`config.mk`:
```
export PLATFORM = ihp-sg13g2
export DESIGN_NAME = fir_tap_scheduler
export DESIGN_NICKNAME = d
export VERILOG_FILES = /design/src/rtl/fir_tap_scheduler.sv
export SDC_FILE = /design/constraint.sdc
export NUM_CORES = 1
export LEC_CHECK = 0
export BUFFER_PORTS_ARGS = -buffer_cell sg13g2_buf_2
export CAP_MARGIN = 0
export CORE_AREA = 24 24 87 90
export CTS_BUF_LIST = sg13g2_buf_8
export DETAILED_ROUTE_END_ITERATION = 7
export DIE_AREA = 0 0 111 114
export PLACE_DENSITY = 0.43
export REMOVE_ABC_BUFFERS = 1
export SLEW_MARGIN = 0
export SYNTH_ARGS = -nofsm -noshare
export SYNTH_HDL_FRONTEND = slang
export SYNTH_SLANG_ARGS = --single-unit
```
`constraint.sdc`:
```
create_clock -name CLK -period 0.8 [get_ports CLK]
set_input_delay 0.12 -clock CLK [delete_from_list [all_inputs] [get_ports CLK]]
set_output_delay 0.12 -clock CLK [all_outputs]
set_load 0.01 [all_outputs]
```
`src/rtl/fir_tap_scheduler.sv`:
```
// Sequencer for the time-multiplexed FIR datapath: LOAD -> N MAC cycles -> DONE handshake.
// Optional feature macro: FIR_DROP_CNT_EN adds a saturating drop_cnt[7:0] output.
module fir_tap_scheduler #(
  parameter int N = 3,
  localparam int TW = $clog2(N) + 1
) (
  input  logic          CLK,
  input  logic          RST,
  input  logic          in_strobe,
  output logic          shift_en,
  output logic          acc_clr,
  output logic          acc_en,
  output logic [N-1:0]  tap_sel,
  output logic [TW-1:0] tap_idx,
  output logic          out_valid,
  input  logic          out_ready,
  output logic          busy,
  output logic          drop
`ifdef FIR_DROP_CNT_EN
  ,
  output logic [7:0]    drop_cnt
`endif
);

  typedef enum logic [1:0] {IDLE, LOAD, MAC, DONE} state_t;

  // Handshake: out_valid stays high until out_ready is sampled high; that edge
  // completes the transfer. out_ready is ignored whenever out_valid is low.
  state_t        state, nextState;
  logic [TW-1:0] tapK, nextTapK;
  logic          dropNext;

  always_ff @(posedge CLK or posedge RST) begin
    if (RST) begin
      state <= IDLE;
      tapK  <= '0;
      drop  <= 1'b0;
    end else begin
      state <= nextState;
      tapK  <= nextTapK;
      drop  <= dropNext;
    end
  end

  always_comb begin
    nextState = state;
    nextTapK  = tapK;
    unique case (state)
      IDLE: if (in_strobe) nextState = LOAD;
      LOAD: begin
        nextState = MAC;
        nextTapK  = '0;
      end
      MAC: begin
        if (tapK == TW'(N - 1)) begin
          nextState = DONE;
          nextTapK  = '0;
        end else begin
          nextTapK = tapK + TW'(1);
        end
      end
      DONE: if (out_ready) nextState = in_strobe ? LOAD : IDLE;
      default: nextState = IDLE;
    endcase
    // A strobe is only consumed in IDLE or on the DONE handshake edge.
    dropNext = in_strobe && (state != IDLE) && !((state == DONE) && out_ready);
  end

  always_comb begin
    shift_en  = 1'b0;
    acc_clr   = 1'b0;
    acc_en    = 1'b0;
    tap_sel   = '0;
    tap_idx   = '0;
    out_valid = 1'b0;
    busy      = (state != IDLE);
    unique case (state)
      LOAD: begin
        shift_en = 1'b1;
        acc_clr  = 1'b1;
      end
      MAC: begin
        acc_en  = 1'b1;
        tap_sel = N'(1) << tapK;
        tap_idx = tapK;
      end
      DONE: out_valid = 1'b1;
      default: ;
    endcase
  end

`ifdef FIR_DROP_CNT_EN
  always_ff @(posedge CLK or posedge RST) begin
    if (RST) begin
      drop_cnt <= 8'h00;
    end else if (dropNext && (drop_cnt != 8'hFF)) begin
      drop_cnt <= drop_cnt + 8'h01;
    end
  end
`endif

endmodule

```
; After elaboration in Yosys (flattened, before gate mapping)
; Cells that the tools add are included.
[totals]
reg_bits = 6
input_bits = 4
output_inout_bits = 12
[op_classes]
n_addsub = 1
n_eq_ne = 7
n_shift = 1
muxes = 12
n_reduce_logical = 8
[op_table]
columns = op, count
row1 = 3-bit 2-to-1 mux, 3
row2 = 2-bit case mux with 4 select lines, 1
row3 = 2-bit 2-to-1 mux, 3
row4 = "2-bit != test, second input constant", 3
row5 = 3-bit case mux with 2 select lines, 1
row6 = "2-bit == test, second input constant", 2
row7 = 1-bit 2-to-1 mux, 4
row8 = 2-bit nonzero test, 2
row9 = "3-bit by 1-bit adder with 3-bit output, second input constant", 1
row10 = "3-bit by 2-bit == test with 1-bit output, second input constant", 1
row11 = 1-bit logical AND, 3
row12 = 3-bit AND reduction, 1
row13 = "1-bit by 3-bit left shift with 3-bit output, first input constant", 1
row14 = "2-bit by 1-bit == test with 1-bit output, second input constant", 1
row15 = 2-bit zero test, 1
row16 = 1-bit zero test, 1

; Logic depth before layout (Yosys ltp)
; Gate-level depths: netlist of the first run.
[depth]
ltp_word = 4
depth_mapped = 5
ltp_nobuf = 4

; Worst setup path after synthesis of the first run
; OpenSTA, ideal clock, no wires.
[synth_path]
kind = reg-to-output
startpoint = register state[0]
endpoint = output tap_sel[0]
t_arrival_ps = 562
required_ps = 680
setup_slack_ps = 118
path_stages_with_launch = 5
n_path_buf = 0
path_cell_list = dfrbpq_1 nand2b_2 inv_4 nand2_2 nor3_2
[synth_via]
elab_chain_cells = 2
[synth_lines]
columns = item, line_no
row1 = start: declaration, 29  ; state_t state, nextState;
row2 = start signal: assignment, 39  ; state <= nextState;
row3 = 2-bit == test, 77  ; unique case (state)
row4 = 3-bit 2-to-1 mux, 77
row5 = end: declaration, 13  ; output logic [N-1:0] tap_sel,
; No other way between the ends.

; Final worst setup path of the first run
[layout_path]
startpoint = register state[0]
endpoint = output tap_sel[1]
; The elaborated chain is that of the path after synthesis.

==> results.md, run 1 <==
* Post-Layout Inst Area at 0.00103 mm²
* WL/cell at about 23 µm
* DRT iter0 DRCs at 38
* Via density per instance at approximately 5.4
* Status: complete, but fails checks
* Vias at slightly above 400
* Die Wd at ~110 µm
* Leak at 177 nW
* Ant diodes at 0
* GRT Metal3 Usage at 0.0338
* Max-slew headroom at 0.931
* Total grt overflow at 0
* Synth cell types at 26
* Critical Path Start: state[0]
* Final hold vios at 0
* Crit Reg-Reg Startpoint: tapK[1]
* CTS sink count at 6
* CTS max path bufs at 2
* TNS Setup at -241 ps
* CP Launch Type: flop
* Post-Route Utilization at 0.270
* GPL Wtd Cong at between 0.4 and 0.5
* CTS root buf: buf_8
* Residual DRC count at 0
* ANT nets after route at 0
* Core area at approximately 0.0038 mm²
* Max-fanout violation count at 0
* DR pass1 iterations at 4
* Unrepaired setup endpoints after global routing: yes
* Pin slew with the least headroom to its limit at around 170 ps
* Commonest non-fill, non-tap cell in the layout: buf_2
* Most frequent cells in the layout: buf_2 (15), buf_1 (13), buf_8 (5)
* Post-synthesis area per instance at between 15 and 20 µm²
* Fin crit period at around 870 ps
* Sequential share of the synthesized area at 0.430
* Slew Limit Fails at 0
* Post-route clock period utilization at 1.09
* Row count at 16
* CP endpoint kind: output port
* Die ar. at roughly 0.013 mm²
* Max IR drop VDD at between 9 and 10 mV
* GRT Overall Usage at 0.0210
* Synth Instances at 44
* Placed cell area at ~850 µm²
* Worst-path clk slew at 20 ps
* Clock insertion delay at the later pin of the skew report at ~120 ps
* Post-synthesis cell area at a little under 700 µm²
* CTS tree: built
* Share of layout cells above drive strength 1 at 0.453
* CP max FO at 3
* Final nets at between 80 and 90
* Max-cap violations at 0
* Power Total at 2.00 mW
* Max Clk Rate at around 1.1 GHz
* I/O Buffers at 15
* Post-route setup slack at -70.3 ps
* Failing checks: setup timing
* Number of global-route vias before repair at 397
* Synth warn at 1
* Initial core utilization at 0.180
* Reg-to-reg slack, setup at 20 ps
* Initial antenna violation count at 0
* TritonCTS Buffers at 3
* Critical path required time at between 600 and 700 ps
* Largest net degree at the start of global routing at 8
* # Taps at 0
* Die height at between 100 and 150 µm
* Synthesis-stage register bit count at 6
* Num ports at 16
* Post-cts hold buffer count at 0
* First-pass GRT wire length at about 2.7 mm
* DRT Wirelength at about 1.7 mm
* Metal2 Use GR at 0.0528
* H-tree depth reported by CTS at 1
* Pre-CTS setup slack at roughly 73 ps
* Setup violations, final at 6
* Area added between synthesis and finish at 50.1%
* Crit Path Category: flop to output port
* Hold Path Origin: out_ready
* Top Usage Layer GRT: Metal2
* Layout Skew at around 2.4 ps
* Hpwl dp at 1.33 mm
* Power per cell area at roughly 2000 mW/mm²
* GR Util Metal4 at 0
* Classification of the worst-slack hold path: input port to flop
* Filler Cells Inserted at about 280
* Arrival time at the worst endpoint at ~750 ps
power by group:
part | total, mW | internal [mW] | switching [mW]
sequential | 0.655 | 0.583 | 0.0718
clock | 0.371 | 0.275 | 0.0957
combinational | 0.970 | 0.507 | 0.462
total | 2.00 | 1.36 | 0.630
layout make-up:
cell class | instances | area (µm²) | share of cell area
flip-flops and latches | 6 | 298 | 0.290
multi-input cells | 31 | 347 | 0.337
clock buffers | 3 | 70.8 | 0.0689
inverters | 5 | 34.5 | 0.0336
repair buffers | 30 | 278 | 0.270
final timing paths:
path	to	cells past startpoint
max in group asynchronous	tapK[2]	2
worst max register to register	state[0]	4
worst min register to register	tapK[2]	2
worst min-delay path	state[1]	2
worst max-delay path	tap_sel[1]	4
min in group asynchronous	state[0]	2
what timing repair did:
item | in CTS | in global routing
pin swaps | 0 | 2
setup buffers | 5 | 6
endpoints found under the setup margin | 6 | 14
resized for setup | 2 | 5
state kept, by name, indices dropped and copies added (netlist names):
name	flops
tapK	3
state	2
drop	1
cells in the mapped netlist:
library cell / count / share of area
nor3_2: 1 / 0.024
nand3_1: 1 / 0.013
a21oi_2: 1 / 0.021
inv_4: 1 / 0.016
nand2_2: 1 / 0.016
a21o_1: 1 / 0.019
nand3b_1: 2 / 0.037
nand2_1: 1 / 0.011
buf_1: 1 / 0.011
nor4_1: 1 / 0.016
nand2b_2: 1 / 0.021
nor2_1: 2 / 0.021
and2_1: 4 / 0.053
a21oi_1: 2 / 0.027
nor2b_1: 2 / 0.027
and3_1: 1 / 0.019
and2_2: 1 / 0.016
a22oi_1: 1 / 0.016
o21ai_1: 4 / 0.053
inv_1: 3 / 0.024
a221oi_1: 1 / 0.021
nor2b_2: 1 / 0.019
buf_8: 1 / 0.034
nand2b_1: 2 / 0.027
dfrbpq_1: 6 / 0.43
inv_2: 1 / 0.011
metrics by stage:
stage,hold WS (ps),instances
finish,150,75
global route,159,75
CTS,150,71
detailed placement,281,63
global placement,282,63
floorplan,197,42
layer usage:
layer / share of wire / wire [µm]
Metal5: 0.0086 / 15
Metal4: 0.0046 / 8
Metal3: 0.44 / 773
Metal2: 0.54 / 950
cell families after synthesis:
kind of cell | count (synthesis) | synth area share
AO/OA/AOI/OAI | 10 | 0.156
buffers and inverters | 7 | 0.0955
flip-flops | 6 | 0.430
AND/OR/NAND/NOR | 21 | 0.318
critical path, stage by stage, from the launching register on:
cell and delay, ps:
dfrbpq_2 180, nand2b_2 140, buf_1 90, nor4_2 100
buf_2 120
No activity file was read; power rests on OpenSTA's default activity.
==> run 2, diff against run 1 <==
- CORE_AREA: 24 24 87 90 -> 25 25 88 91
- CTS_BUF_LIST: sg13g2_buf_8 -> sg13g2_buf_2
- DIE_AREA: 0 0 111 114 -> 0 0 113 116
- GPL_ROUTABILITY_DRIVEN: not set -> 0
==> run 2 against run 1 <==
Compared with the run above: the flow still finishes with violations (setup timing); routed wire length down 2.1%; critical path type unchanged; largest cell class unchanged; hold slack got worse by 27 ps; final area shrank 11%.
==> results.md, run 2 (synthesis gave the netlist of run 1 again) <==
* CTS tree: built
* TNS Setup at -210 ps
* DR pass1 iterations at 2
* GRT Overall Usage at 0.0189
* Reg-to-reg slack, setup at approximately 40 ps
* Area of the multi-input gates at approximately 330 µm²
* Hold Path Cell Cnt at 2
* Critical path required time at 680 ps
* Commonest non-fill, non-tap cell in the layout: buf_2
* Max IR drop VDD at 5.41 mV
* Area added between synthesis and finish at 33.2%
* Max-slew headroom at 0.931
* CP endpoint kind: output port
* Filler Cells Inserted at 300
* Unrepaired setup endpoints after global routing: yes
* TritonCTS Buffers at 3
* DRT iter0 DRCs at 27
* I/O Buffers at 15
* Max-cap violations at 0
* CP Launch Type: flop
* Post-cts hold buffer count at 0
* Hold Path Origin: out_ready
* Failing checks: setup timing
* WL/cell at roughly 24 µm
* Hpwl dp at 1.38 mm
* Die ar. at between 0.01 and 0.015 mm²
* Vias at between 300 and 400
* Placed cell area at about 830 µm²
* Arrival time at the worst endpoint at 740 ps
* CTS root buf: buf_2
* Cell Chain, Critical Path: nand2b_2, inv_4, nand2_2, nor3_2, buf_2
* R2R depth at 4
* Slew Limit Fails at 0
* Initial antenna violation count at 0
* Max Clk Rate at around 1.2 GHz
* Classification of the worst-slack hold path: input port to flop
* Num ports at 16
* Residual DRC count at 0
* Peak per-stage delay on the critical path at roughly 190 ps
* Worst-path clk slew at roughly 40 ps
* FF-to-FF End: tapK[1]
* Status: complete, but fails checks
* Most flop-heavy register: tapK
* Max-fanout violation count at 0
* Largest net degree at the start of global routing at 9
* Leak at a little under 200 nW
* Power per cell area at approximately 1800 mW/mm²
* Setup violations, final at 7
* Die height at between 100 and 150 µm
* Post-route setup slack at -62.2 ps
* Layout Skew at between 4 and 5 ps
* Clock insertion delay at the later pin of the skew report at ~140 ps
* Fin crit period at roughly 860 ps
* Hold EP: state[1]
* Number of global-route vias before repair at 390
* Crit Path Category: flop to output port
* Regs by FF count: tapK x3, state x2, drop x1
* Initial core utilization at 0.171
* CTS max path bufs at 2
* Slowest CP cell: dfrbpq_2
* Max reg flops at 3
* First-pass GRT wire length at roughly 2.6 mm
* Register Area at between 200 and 300 µm²
* CP max FO at 5
* CTS sink count at 6
* Final hold vios at 0
* H-tree depth reported by CTS at 1
* Post-Layout Inst Area at around 910 µm²
* Post-Route Utilization at 0.227
* Crit Reg-Reg Startpoint: state[1]
* Core area at between 0.004 and 0.005 mm²
* Final nets at 77
* # Taps at 0
* Ant diodes at 0
* Share of layout cells above drive strength 1 at 0.451
* Die Wd at around 110 µm
* Total grt overflow at 0
* Pre-CTS setup slack at 58.1 ps
* DRT Wirelength at 1.71 mm
* Most frequent cells in the layout: buf_2 (20), buf_1 (9), and2_1 (4), o21ai_1 (4), dfrbpq_1 (4)
* Row count at 17
* Post-route clock period utilization at 1.08
* Pin slew with the least headroom to its limit at around 170 ps
* ANT nets after route at 0
* Via density per instance at between 5 and 6
## run 2: cell types whose count changed in the layout (fill, tap and decap cells not counted), sizes merged
cell / previous run / this run
buf: 33 / 29
## run 2: metal layers
metal | GRT usage | wire length, µm | share of wire
Metal2 | 0.0440 | 927 | 0.54
Metal4 | 0 | 14 | 0.0082
Metal5 | 0 | 0 | 0
Metal3 | 0.0325 | 770 | 0.45
## run 2: worst max-delay path by stage
stage | from | to | slack [ps] | depth (start not counted)
after floorplan | state[0] | tap_sel[0] | 110 | 4
after detailed placement | tapK[1] | tapK[1] | 60 | 4
after global routing | state[0] | tap_sel[0] | -120 | 5
final | state[0] | tap_sel[0] | -60 | 5
after CTS | state[0] | tap_sel[0] | -70 | 5
after global placement | state[1] | tapK[2] | 40 | 4
## run 2: cell type report
class                           instances  area share
Multi-Input combinational cell         31       0.365
Sequential cell                         6       0.327
Timing Repair Buffer                   26       0.241
Inverter                                5      0.0378
Clock buffer                            3      0.0299
## run 2: where the power goes
group	switching [mW]	internal, mW
Clock	0.0676	0.0736
Combinational	0.427	0.396
Sequential	0.0626	0.581
## run 2: metrics by stage
| stage | std cells | hold slack [ps] | total power, mW |
|---|---|---|---|
| global placement | 62 | 282 | 1.41 |
| CTS | 68 | 125 | 1.58 |
| detailed placement | 62 | 283 | 1.39 |
| floorplan | 42 | 197 | 1.07 |
| finish | 71 | 122 | 1.61 |
| global route | 71 | 119 | 1.73 |
## run 2: timing repair
item                                    in CTS  in global routing
pin swaps                                    0                  1
setup buffers                                3                  3
hold endpoints to repair                     0                  0
endpoints found under the setup margin       9                 13
gates resized for setup                      3                  2
## run 2: worst max-delay path: cells and delay by family (launching register included)
family	cells	cell delay, ps
buffers and inverters	2	150
DFF	1	190
and+or+nand+nor	3	270
==> run 3, diff against run 2 <==
- PLACE_DENSITY: 0.43 -> 0.42
- clock period: 0.8 -> 1 ns (I/O delays scaled with it)
==> run 3 against run 2 <==
Compared with the run above: the run now ends clean; via count down 10%; routed wire length fell by 7.1%; non-clock buffer count fell by 7; critical path depth is 2 lower; combinational power fell by 32%; total power is 26% lower; clock skew fell by 3.2 ps; largest cell class unchanged.
==> results.md, run 3 (synthesis gave the netlist of run 1 again) <==
* Filler Cells Inserted at a little over 300
* Power Total at about 1.2 mW
* Critical Path Start: tapK[0]
* Pre-CTS setup slack at around 230 ps
* Reg-to-reg slack, setup at about 210 ps
* CTS sink count at 6
* Classification of the worst-slack hold path: input port to flop
* DR pass1 iterations at 3
* Post-route setup slack at 85.6 ps
* Core area at ~0.004 mm²
* Post-cts hold buffer count at 0
* Final nets at 70
* Power per cell area at ~1400 mW/mm²
* Slew Limit Fails at 0
* DRT Wirelength at between 1.5 and 2 mm
* Most flop-heavy register: tapK
* Commonest non-fill, non-tap cell in the layout: buf_2
* End point of the critical path: tap_sel[1]
* Comb pwr share at 0.470
* FF-to-FF End: tapK[2]
* WL Metal2 at about 1000 µm
* Max IR drop VDD at 5.96 mV
* CTS tree: built
* Max reg flops at 3
* Num ports at 16
* TritonCTS Buffers at 3
* Die Wd at roughly 110 µm
* GRT Overall Usage at 0.0186
* Critical path required time at 850 ps
* Max-fanout violation count at 0
* Cell Chain, Critical Path: inv_2, nor4_1, buf_2
* Hpwl dp at between 1 and 1.5 mm
* First-pass GRT wire length at around 2.5 mm
* Max-slew headroom at 0.933
* Status: finished, final reports clean
* Largest net degree at the start of global routing at 8
* Layout Skew at approximately 0.81 ps
* Peak per-stage delay on the critical path at between 200 and 250 ps
* Number of global-route vias before repair at around 340
* Arrival time at the worst endpoint at 760 ps
* Regs by FF count: tapK x3, state x2, drop x1
* CTS max path bufs at 2
* CP max FO at 6
* TNS Setup at 0 ps
* Initial core utilization at 0.171
* ANT nets after route at 0
* Metal3 wire length at around 600 µm
* Clk pwr share at 0.093
* Crit Path Category: flop to output port
* H-tree depth reported by CTS at 1
* Pin slew with the least headroom to its limit at ~170 ps
* CP endpoint kind: output port
* CTS root buf: buf_2
* Power Internal at 0.787 mW
* Setup violations, final at 0
* Post-route clock period utilization at 0.914
* Residual DRC count at 0
* Unrepaired setup endpoints after global routing: no
* Ant diodes at 0
* DRT iter0 DRCs at 30
* # Taps at 0
* Vias at between 300 and 400
* CP Launch Type: flop
* Total grt overflow at 0
* Slowest CP cell: dfrbpq_1
* Clock insertion delay at the later pin of the skew report at about 140 ps
* I/O Buffers at 15
* Final hold vios at 0
* Row count at 17
* Post-Route Utilization at 0.211
* Die height at 116 µm
* Leak at between 150 and 200 nW
* Worst-path clk slew at 40 ps
* Initial antenna violation count at 0
* WL/cell at ~25 µm
* Switching Share at 0.341
* Via density per instance at 5.45
* Total net switching power at ~0.41 mW
* Max Clk Rate at 1.09 GHz
* Seq pwr share at 0.437
* Most frequent cells in the layout: buf_2 (18), dfrbpq_1 (5), and2_1 (4), o21ai_1 (4), buf_1 (4)
* Wire length on Metal4 at 0 µm
* Fin crit period at 914 ps
* Area added between synthesis and finish at 23.9%
* Share of layout cells above drive strength 1 at 0.422
* Crit Reg-Reg Startpoint: state[0]
* R2R depth at 5
* Max-cap violations at 0
* Die ar. at ~0.013 mm²
[run 3: worst max-delay path, delay by kind of cell, from the launching register on]
| family | cells | cell delay, ps |
|---|---|---|
| buffers and inverters | 2 | 210 |
| flip-flops | 1 | 240 |
| AND/OR/NAND/NOR | 1 | 170 |
[run 3: how the worst min path moves through the flow]
stage	start	to	slack, ps	cells past startpoint
floorplan	out_ready	state[1]	230	1
global placement	out_ready	state[1]	320	2
detailed placement	out_ready	state[1]	310	2
CTS	out_ready	state[1]	160	2
global route	out_ready	state[1]	150	2
finish	out_ready	state[1]	160	2
[run 3: routing by layer]
metal,GRT usage,part of all wire
Metal4,0,0
Metal5,0,0
Metal3,0.0263,0.38
Metal2,0.0506,0.62
[run 3: timing repair]
item | in CTS | in global routing
setup endpoints to repair | 0 | 1
resized for setup | 0 | 1
setup buffers | 0 | 0
endpoints found under the hold margin | 0 | 0
[run 3: metrics by stage]
| step | instances | hold slack, ps | cell area, µm² |
|---|---|---|---|
| floorplan | 42 | 227 | 653 |
| global placement | 61 | 316 | 818 |
| detailed placement | 61 | 313 | 818 |
| CTS | 64 | 160 | 846 |
| global route | 64 | 152 | 847 |
| finish | 64 | 161 | 847 |
[run 3: power groups by stage]
stage	clock, mW	sequential, mW	combinational (mW)
2_1_floorplan	0	0.538	0.321
3_3_place_gp	0	0.526	0.584
3_5_place_dp	0	0.523	0.579
4_1_cts	0.114	0.520	0.581
5_1_grt	0.125	0.536	0.634
6_report	0.111	0.523	0.562
[run 3: area by class of cell]
cell class	instances	area [µm²]	share of cell area
clock buffer	3	27.2	0.0321
inverter	5	34.5	0.0407
multi-input combinational	31	325	0.383
sequential	6	296	0.349
timing repair buffer	19	165	0.195
